--- src/rtl/cpu_sequencer.sv ---
// Multi-cycle instruction sequencer for the 19-bit CPU: owns the PC, fetches over a
// req/ack handshake, decodes register/ALU fields and strobes rf_we once per ALU instruction.
module cpu_sequencer #(
    parameter int              PC_W     = 8,
    parameter logic [PC_W-1:0] RESET_PC = '0
) (
    input  logic            clk,
    input  logic            rst,
    input  logic            start,
    output logic            imem_req,
    output logic [PC_W-1:0] imem_addr,
    input  logic            imem_ack,
    input  logic [18:0]     imem_rdata,
    output logic [3:0]      rf_raddr1,
    output logic [3:0]      rf_raddr2,
    output logic [3:0]      rf_waddr,
    output logic            rf_we,
    output logic [2:0]      alu_op,
    output logic            busy,
    output logic            halted,
    output logic            illegal,
    output logic [15:0]     retired
);

    typedef enum logic [2:0] {
        S_IDLE,
        S_FETCH,
        S_DECODE,
        S_EXECUTE,
        S_WRITEBACK,
        S_HALT
    } state_t;

    state_t          state_q, state_d;
    logic [PC_W-1:0] pc_q, pc_d;
    logic [18:2]     ir_q, ir_d;
    logic [15:0]     retired_q, retired_d;
    logic [4:0]      opcode;
    logic            is_alu;
    logic            is_halt;
    logic            in_exec;
    logic            unused_rdata_bits;

    // ir[1:0] carries no information, so those bits are never captured.
    assign unused_rdata_bits = ^imem_rdata[1:0];

    assign opcode  = ir_q[18:14];
    assign is_alu  = (opcode[4:2] == 3'b000);
    assign is_halt = (opcode == 5'b11111);
    assign in_exec = (state_q == S_DECODE) || (state_q == S_EXECUTE) || (state_q == S_WRITEBACK);

    // NOTE: every variable gets a default before the case so no path leaves it unassigned (no latch).
    always_comb begin
        state_d   = state_q;
        pc_d      = pc_q;
        ir_d      = ir_q;
        retired_d = retired_q;
        case (state_q)
            S_IDLE: begin
                if (start) state_d = S_FETCH;
            end
            S_FETCH: begin
                if (imem_ack) begin
                    ir_d    = imem_rdata[18:2];
                    state_d = S_DECODE;
                end
            end
            S_DECODE: begin
                state_d = is_halt ? S_HALT : S_EXECUTE;
            end
            S_EXECUTE: begin
                state_d = S_WRITEBACK;
            end
            S_WRITEBACK: begin
                pc_d      = pc_q + PC_W'(1);
                retired_d = retired_q + 16'd1;
                state_d   = S_FETCH;
            end
            S_HALT: begin
                if (start) begin
                    pc_d    = RESET_PC;
                    state_d = S_FETCH;
                end
            end
            default: begin
                state_d = S_IDLE;
            end
        endcase
    end

    // NOTE: sequential state uses non-blocking assignments so all registers update together.
    always_ff @(posedge clk or posedge rst) begin
        if (rst) begin
            state_q   <= S_IDLE;
            pc_q      <= RESET_PC;
            ir_q      <= '0;
            retired_q <= '0;
        end else begin
            state_q   <= state_d;
            pc_q      <= pc_d;
            ir_q      <= ir_d;
            retired_q <= retired_d;
        end
    end

    // Outputs decode only from registered state, pc and ir; inputs never reach them directly.
    assign imem_req  = (state_q == S_FETCH);
    assign imem_addr = pc_q;
    assign rf_raddr1 = ir_q[9:6];
    assign rf_raddr2 = ir_q[5:2];
    assign rf_waddr  = ir_q[13:10];
    assign rf_we     = (state_q == S_WRITEBACK) && is_alu;
    assign illegal   = (state_q == S_WRITEBACK) && !is_alu;
    assign alu_op    = (in_exec && is_alu) ? {1'b0, opcode[1:0]} : 3'b000;
    assign busy      = (state_q == S_FETCH) || in_exec;
    assign halted    = (state_q == S_HALT);
    assign retired   = retired_q;

endmodule

--- config.mk ---
export PLATFORM = ihp-sg13g2
export DESIGN_NAME = cpu_sequencer
export DESIGN_NICKNAME = d
export VERILOG_FILES = /design/src/rtl/cpu_sequencer.sv
export SDC_FILE = /design/constraint.sdc
export NUM_CORES = 1
export LEC_CHECK = 0
export BUFFER_PORTS_ARGS = -buffer_cell sg13g2_buf_2
export CAP_MARGIN = 20
export CORE_MARGIN = 20
export CORE_UTILIZATION = 52
export CTS_CLUSTER_SIZE = 5
export DETAILED_ROUTE_END_ITERATION = 10
export GPL_ROUTABILITY_DRIVEN = 0
export PLACE_DENSITY = 0.81
export RECOVER_POWER = 50
export SYNTH_ARGS = -nofsm -noshare
export SYNTH_HDL_FRONTEND = slang
export SYNTH_SLANG_ARGS = --single-unit
export TNS_END_PERCENT = 50
--- constraint.sdc ---
create_clock -name clk -period 1.6 [get_ports clk]
set_input_delay 0.16 -clock clk [delete_from_list [all_inputs] [get_ports clk]]
set_output_delay 0.16 -clock clk [all_outputs]
set_load 0.01 [all_outputs]
==> flow_summary.yaml, run 1 <==
route:
  wl_per_cell_um: 25.7
  drc: 0
  drtAntennaViolNets: 0
  drt_pass1_iterations: 4
  metal2_length_um: 3590
  via_per_inst: 5.77
  finalWirelength_um: 6540
  wl_metal4_um: 34
  first_iter_violations: 58
  num_vias: 1472
  metal3WireLength_um: 2910
global_routing:
  grt_pass1_vias: 1574
  grt_max_degree: 9
  grt_pass1_wl_um: 10300
  grt_usage_pct: 6.05
  overflow: 0
  grt_antenna_before_repair: 0
power_and_ir_drop:
  power.density_nw_per_um2: 824
  irDropWorstVdd_v: 0.00727
  leakagePower_nw: 171
sta:
  drv_fanout: 0
  hold_viol_final: 0
  holdWs_ns: 0.125
  rsz0062_at_grt: "no"
  fmax_mhz: 711
  post-route-period-util_pct: 87.9
  fin_ws_ns: 0.193
  setup-violations-final: 0
  max_slew_margin_pct: 85.3
  drv_slew: 0
  setup_tns_ns: 0
  skew_ns: 0.00407
  post-route-min-period_ns: 1.41
  worst_pin_slew_ns: 0.369
die:
  row_count: 21
  die_x_um: 125
  chipHeight_um: 125
  start_util_pct: 55.8
  io_pins: 67
  die_area_um2: 15600
  core-area_um2: 6710
  tap_cells: 0
synth:
  ys_types: 27
  ys_warn_count: 1
  netlist_area_um2: 3740
  synth_compound_area_share_pct: 6.11
  synthMuxAreaShare_pct: 8.73
  synth_seq_cells: 44
  yosys.area_share.simple_pct: 14.8
  synth-xor-area-share_pct: 6.60
  synthCells: 187
  yosysSeqAreaShare_pct: 57.6
  syn_nets: 210
  yosys_most_used_dff: "dfrbpq_1"
  synth_comb_area_leader: "simple AND/OR/NAND/NOR gates"
  synth.avg_cell_area_um2: 20.0
cts:
  clock_latency_ns: 0.22
  clock-sinks: 44
  hold_buffers: 0
  cts_buffer_depth: 2
  post-cts-setup-buffer-count: 0
  cts_resized: 0
  numCtsBuffers: 9
  htreeDepth: 3
  cts_tree: "done"
  clockRootBuffer: "buf_4"
  clk_pin_slew_ns: 0.04
cells_and_area:
  num_antenna_cells: 0
  nets: 276
  post-route-util_pct: 64.2
  layout-drive-gt1-share_pct: 18.4
  area_growth_syn_to_layout_pct: 15.2
  instances_no_fill: 255
  multi_input_area_um2: 1360
  fillers: 352
  ff_latch_area_um2: 2160
flow_run:
  drv_cap: 0
worst_setup_path:
  reg2reg_slack_ns: 0.42
  crit_slowest_cell: "nor2_1"
  worst_setup_path_start_kind: "flop"
  path_delay_family: "simple AND/OR/NAND/NOR gates"
  worstSetupPathType: "reg2out"
  worstPathArrival_ns: 1.25
  crit_buf_inv: 2
  end_kind: "output port"
  worst_path_largest_cell_delay_ns: 0.24
  crit_chain: "buf_1 > nand2b_1 > nor2_1 > and2_1 > buf_2"
  cp_max_fo: 8
  cp.required_ns: 1.44
place:
  dp.cells: 242
  place_ws_ns: 0.431
  hpwl_um: 5260
  numPortBuffers: 63
hold_path:
  hp-class: "in2reg"
status:
  status: "finished clean"
==> registers in the layout (all words and copies together) (netlist names) <==
register / count
ir_q: 17
retired: 16
imem_addr: 8
state_q: 3
==> metrics by stage <==
stage / power (mW) / area [µm²]
6_report: 3.55 / 4310
5_1_grt: 3.74 / 4310
4_1_cts: 3.63 / 4360
3_5_place_dp: 3.18 / 4210
3_3_place_gp: 3.15 / 4210
2_1_floorplan: 2.86 / 3740
==> layout by cell type, fill, tap and decap left out <==
cell and n:
nor2_1 7, a221oi_1 1, nand2b_1 2, xnor2_1 12, and2_1 9, a22oi_1 2, inv_1 10, o21ai_1 10
nand4_1 2, dfrbpq_1 44, xor2_1 5, buf_4 9, nor3_1 6, nor2b_1 5, tielo 1, nand3_1 7
a21o_1 3, nand2_1 10, and3_1 2, and4_1 6, a21oi_1 7, nor2_2 1, or2_1 1, buf_2 37
or3_1 1, buf_1 37, mux2_1 18
==> Yosys cell counts (2+ instances only) <==
library cell	instances	area, µm²
o21ai_1	10	90.7
nor3_1	6	54.4
and3_1	2	25.4
nand3_1	7	63.5
and2_1	9	81.6
dfrbpq_1	44	2160
and4_1	6	87.1
nor2_1	7	50.8
nor2b_1	5	45.4
buf_8	3	70.8
nand4_1	2	21.8
buf_1	15	109
nand2b_1	2	18.1
inv_1	6	32.7
a22oi_1	2	21.7
nand2_1	10	72.6
xor2_1	5	72.6
xnor2_1	12	174
a21o_1	3	38.1
a21oi_1	7	63.5
mux2_1	18	327
==> final cells by class <==
cell class,instances,share of cell area (%)
Clock inverter,4,0.505
Inverter,6,0.758
Sequential cell,44,50.0
Tie cell,1,0.168
Timing Repair Buffer,74,14.0
Multi-Input combinational cell,117,31.5
Clock buffer,9,3.03
==> path summary, 6_finish.rpt <==
path,start,to,cells after the start
min in group asynchronous,rst,ir_q[2]$_DFFE_PP0P_,2
max in group asynchronous,rst,retired[9]$_DFFE_PP0P_,4
min reg2reg,retired[15]$_DFFE_PP0P_,retired[15]$_DFFE_PP0P_,1
max,state_q[2]$_DFFE_PP0P_,illegal,5
min,imem_rdata[18],ir_q[18]$_DFFE_PP0P_,2
max reg2reg,state_q[1]$_DFFE_PP0P_,ir_q[3]$_DFFE_PP0P_,5
==> layer usage <==
layer	global-route usage (%)	part of all wire, %
Metal2	15.5	55
Metal4	0	0.52
Metal3	9.42	45
Metal5	0	0
==> kinds of logic (layout without fill, tap and decap cells) <==
group	after synthesis	count (layout)
DFF	44	44
muxes	18	18
AOI/OAI and AO/OA	23	23
other	1	1
buffers and inverters	25	93
xor gates and xnor gates	17	17
and+or+nand+nor	59	59
==> where the power goes <==
group | switching (mW) | internal, mW
Combinational | 0.446 | 0.465
Clock | 0.232 | 0.214
Sequential | 0.191 | 2.00
No activity file was read; power rests on OpenSTA's default activity.
==> inputs of run 2 (changes only) <==
- CELL_PAD_IN_SITES_DETAIL_PLACEMENT: unset -> 0
- CELL_PAD_IN_SITES_GLOBAL_PLACEMENT: unset -> 1
- CORE_UTILIZATION: 52 -> 42
- HOLD_SLACK_MARGIN: unset -> 0.05
- PLACE_DENSITY: 0.81 -> unset
- PLACE_DENSITY_LB_ADDON: unset -> 0.1
==> run 2 against run 1 <==
Net effect:
- non-clock buffer count increased by 2
- critical path depth unchanged
- worst setup slack got worse by 0.041 ns
- critical endpoint unchanged
- core utilization decreased by 14 points
- sequential share of layout area decreased by 0.13 points
- highest routed layer unchanged
- combinational power increased by 0.8%
==> flow_summary.yaml, run 2 (same netlist as run 1, synthesis figures left out) <==
route:
  metal3WireLength_um: 2940
  wl_metal4_um: 29
  drc: 0
  wl_per_cell_um: 27.4
  first_iter_violations: 68
  drtAntennaViolNets: 0
  num_vias: 1470
  via_per_inst: 5.72
  finalWirelength_um: 7030
  drt_pass1_iterations: 4
  metal2_length_um: 4060
cts:
  hold_buffers: 0
  post-cts-setup-buffer-count: 0
  cts_tree: "done"
  clock-sinks: 44
  clockRootBuffer: "buf_4"
  clk_pin_slew_ns: 0.04
  clock_latency_ns: 0.23
  cts_resized: 0
  numCtsBuffers: 9
  cts_buffer_depth: 2
  htreeDepth: 3
sta:
  post-route-min-period_ns: 1.45
  setup-violations-final: 0
  holdWs_ns: 0.116
  rsz0062_at_grt: "no"
  skew_ns: 0.00278
  worst_pin_slew_ns: 0.363
  drv_slew: 0
  post-route-period-util_pct: 90.5
  setup_tns_ns: 0
  hold_viol_final: 0
  fin_ws_ns: 0.152
  fmax_mhz: 691
  max_slew_margin_pct: 85.5
  drv_fanout: 0
worst_setup_path:
  worstSetupEndpoint: "illegal"
  startpoint: "state_q[2]$_DFFE_PP0P_"
  end_kind: "output port"
  reg2reg_from: "state_q[1]$_DFFE_PP0P_"
  worst_setup_path_start_kind: "flop"
  cp_max_fo: 6
  worstSetupPathType: "reg2out"
  ff2ff_path_depth: 5
  cp.required_ns: 1.44
  reg2reg_slack_ns: 0.32
  r2r_end: "ir_q[3]$_DFFE_PP0P_"
  worstPathArrival_ns: 1.29
die:
  chipHeight_um: 134
  die_x_um: 134
  start_util_pct: 43.8
  io_pins: 67
  die_area_um2: 18100
  row_count: 24
  tap_cells: 0
  core-area_um2: 8530
cells_and_area:
  post-route-util_pct: 50.6
  num_antenna_cells: 0
  top_register: "ir_q"
  area_growth_syn_to_layout_pct: 15.5
  largest_register_ffs: 17
  layout-drive-gt1-share_pct: 17.5
  layout_common_cells: "dfrbpq_1 (44), buf_1 (41), buf_2 (35)"
  nets: 278
  fin_area_um2: 4320
  instances_no_fill: 257
  final_common_cell: "dfrbpq_1"
place:
  dp.cells: 244
  numPortBuffers: 63
  place_ws_ns: 0.347
  placed_area_um2: 4220
  hpwl_um: 5620
global_routing:
  grt_pass1_vias: 1596
  overflow: 0
  grt_antenna_before_repair: 0
  grt_max_degree: 9
  grt_pass1_wl_um: 10700
  grt_usage_pct: 5.60
status:
  status: "finished clean"
hold_path:
  hp-class: "in2reg"
power_and_ir_drop:
  irDropWorstVdd_v: 0.00627
  finalPower_mw: 3.56
  power.density_nw_per_um2: 824
  leakagePower_nw: 279
flow_run:
  drv_cap: 0
-- run 2: area by class of cell --
cell class              count  area [µm²]
clock inverters             4        21.8
clock buffers               9         131
flip-flops and latches     44        2160
repair buffers             76         615
fillers                   507        4220
tie cells                   1        7.26
inverters                   6        32.7
multi-input cells         117        1360
-- run 2: worst max-delay path, stage by stage (launching register included) --
cell	delay, ns
dfrbpq_1	0.23
buf_1	0.15
nand2b_1	0.18
nor2_1	0.26
and2_1	0.15
buf_2	0.08
-- run 2: how the worst min path moves through the flow --
| stage | startpoint | to | slack [ns] | cells past startpoint |
|---|---|---|---|---|
| 6_report | imem_rdata[4] | ir_q[4]$_DFFE_PP0P_ | 0.12 | 2 |
| 2_1_floorplan | retired[15]$_DFFE_PP0P_ | retired[15]$_DFFE_PP0P_ | 0.28 | 1 |
| 3_3_place_gp | retired[15]$_DFFE_PP0P_ | retired[15]$_DFFE_PP0P_ | 0.27 | 1 |
| 3_5_place_dp | retired[15]$_DFFE_PP0P_ | retired[15]$_DFFE_PP0P_ | 0.27 | 1 |
| 4_1_cts | imem_rdata[4] | ir_q[4]$_DFFE_PP0P_ | 0.11 | 2 |
| 5_1_grt | imem_rdata[4] | ir_q[4]$_DFFE_PP0P_ | 0.09 | 2 |
-- run 2: power by group --
part	switching, mW	internal (mW)	total [mW]
Clock	0.241	0.214	0.455
Combinational	0.455	0.463	0.918
Sequential	0.187	2.00	2.19
-- run 2: layer usage --
metal   vias up  GRT usage, %  share of wire (%)
Metal3       10          8.36                 42
Metal4        0             0               0.41
Metal5        -             0                  0
Metal2      663          14.9                 58
Metal1      797             -                  -
==> inputs of run 3 (changes only) <==
- REMOVE_ABC_BUFFERS: unset -> 1
==> run 3 against run 2 <==
Net effect:
- sequential power about the same
- clock skew increased by 0.0013 ns
- die area unchanged
- via count is 1.0% lower
- register-to-register slack improved by 0.04 ns
- worst setup slack better by 0.019 ns
- routed wire length decreased by 1.8%
- count of clock-buffer cells in the layout is the same
- critical path depth stayed put
- final area rose by 0.29%
- largest cell class unchanged
==> flow_summary.yaml, run 3 (same netlist as run 1, synthesis figures left out) <==
cells_and_area:
  area_growth_syn_to_layout_pct: 15.8
  instances_no_fill: 257
  multi_input_area_um2: 1360
  nets: 278
  fillers: 515
  num_antenna_cells: 0
  post-route-util_pct: 50.7
  fin_area_um2: 4330
  layout-drive-gt1-share_pct: 20.2
  layout_common_cells: "dfrbpq_1 (44), buf_2 (42), buf_1 (34)"
  top_register: "ir_q"
  final_common_cell: "dfrbpq_1"
  largest_register_ffs: 17
  ff_latch_area_um2: 2160
cts:
  htreeDepth: 3
  hold_buffers: 0
  cts_tree: "done"
  post-cts-setup-buffer-count: 0
  clk_pin_slew_ns: 0.04
  cts_buffer_depth: 2
  clockRootBuffer: "buf_4"
  cts_resized: 0
  clock_latency_ns: 0.22
  clock-sinks: 44
  numCtsBuffers: 9
worst_setup_path:
  crit_buf_inv: 2
  ff2ff_path_depth: 5
  cp.required_ns: 1.44
  worst-path-stages: 5
  worstSetupPathType: "reg2out"
  end_kind: "output port"
  worst_path_largest_cell_delay_ns: 0.25
  cp_max_fo: 7
  crit_chain: "buf_1 > nand2b_1 > nor2_1 > and2_1 > buf_2"
  path_delay_family: "simple AND/OR/NAND/NOR gates"
  crit_slowest_cell: "nor2_1"
  worstPathArrival_ns: 1.27
  worst_setup_path_start_kind: "flop"
sta:
  post-route-period-util_pct: 89.3
  drv_slew: 0
  fmax_mhz: 700
  holdWs_ns: 0.124
  setup-violations-final: 0
  max_slew_margin_pct: 85.7
  hold_viol_final: 0
  post-route-min-period_ns: 1.43
  rsz0062_at_grt: "no"
  worst_pin_slew_ns: 0.359
  fin_ws_ns: 0.171
  drv_fanout: 0
  setup_tns_ns: 0
  skew_ns: 0.00405
route:
  via_per_inst: 5.66
  wl_per_cell_um: 26.9
  drc: 0
  metal3WireLength_um: 2760
  first_iter_violations: 133
  num_vias: 1455
  drt_pass1_iterations: 4
  drtAntennaViolNets: 0
  finalWirelength_um: 6900
  wl_metal4_um: 56
  metal2_length_um: 4090
hold_path:
  hold_path_depth: 2
  hp-class: "in2reg"
die:
  chipHeight_um: 134
  start_util_pct: 43.8
  tap_cells: 0
  io_pins: 67
  die_x_um: 134
  core-area_um2: 8530
  row_count: 24
  die_area_um2: 18100
global_routing:
  grt_pass1_wl_um: 10500
  grt_antenna_before_repair: 0
  grt_usage_pct: 5.45
  grt_pass1_vias: 1519
  grt_max_degree: 9
  overflow: 0
place:
  numPortBuffers: 63
  place_ws_ns: 0.361
  placed_area_um2: 4220
  dp.cells: 244
  hpwl_um: 5550
power_and_ir_drop:
  finalPower_mw: 3.56
  leakagePower_nw: 279
  power.density_nw_per_um2: 822
  irDropWorstVdd_v: 0.00685
status:
  status: "finished clean"
flow_run:
  drv_cap: 0
==> run 3: cell types whose count changed in the layout (fill, tap and decap cells not counted) <==
cell / before / now
buf_1: 41 / 34
buf_2: 35 / 42
==> run 3: final cells by class <==
cell class | count | area share [%]
timing repair buffer | 76 | 14.5
multi-input combinational | 117 | 31.3
clock inverter | 4 | 0.503
tie | 1 | 0.168
inverter | 6 | 0.754
clock buffer | 9 | 3.02
sequential | 44 | 49.8
==> run 3: power by group <==
| part | internal, mW | total (mW) | switching [mW] |
|---|---|---|---|
| Combinational | 0.471 | 0.913 | 0.442 |
| Sequential | 2.00 | 2.19 | 0.193 |
| Clock | 0.214 | 0.453 | 0.239 |
| Total | 2.68 | 3.56 | 0.874 |
==> run 3: final timing paths <==
path	slack [ns]	to	from
min in group asynchronous	0.24	ir_q[8]$_DFFE_PP0P_	rst
max in group asynchronous	0.82	state_q[2]$_DFFE_PP0P_	rst
setup / recovery	0.17	illegal	state_q[2]$_DFFE_PP0P_
setup reg to reg	0.36	ir_q[3]$_DFFE_PP0P_	state_q[0]$_DFFE_PP0P_
hold reg to reg	0.27	retired[15]$_DFFE_PP0P_	retired[15]$_DFFE_PP0P_
hold / removal	0.12	ir_q[7]$_DFFE_PP0P_	imem_rdata[7]
==> run 3: layer usage <==
| metal | vias up | global-route usage (%) | part of all wire [%] |
|---|---|---|---|
| Metal2 | 643 | 15.1 | 59 |
| Metal5 | - | 0 | 0 |
| Metal4 | 0 | 0 | 0.81 |
| Metal1 | 800 | - | - |
| Metal3 | 12 | 7.68 | 40 |
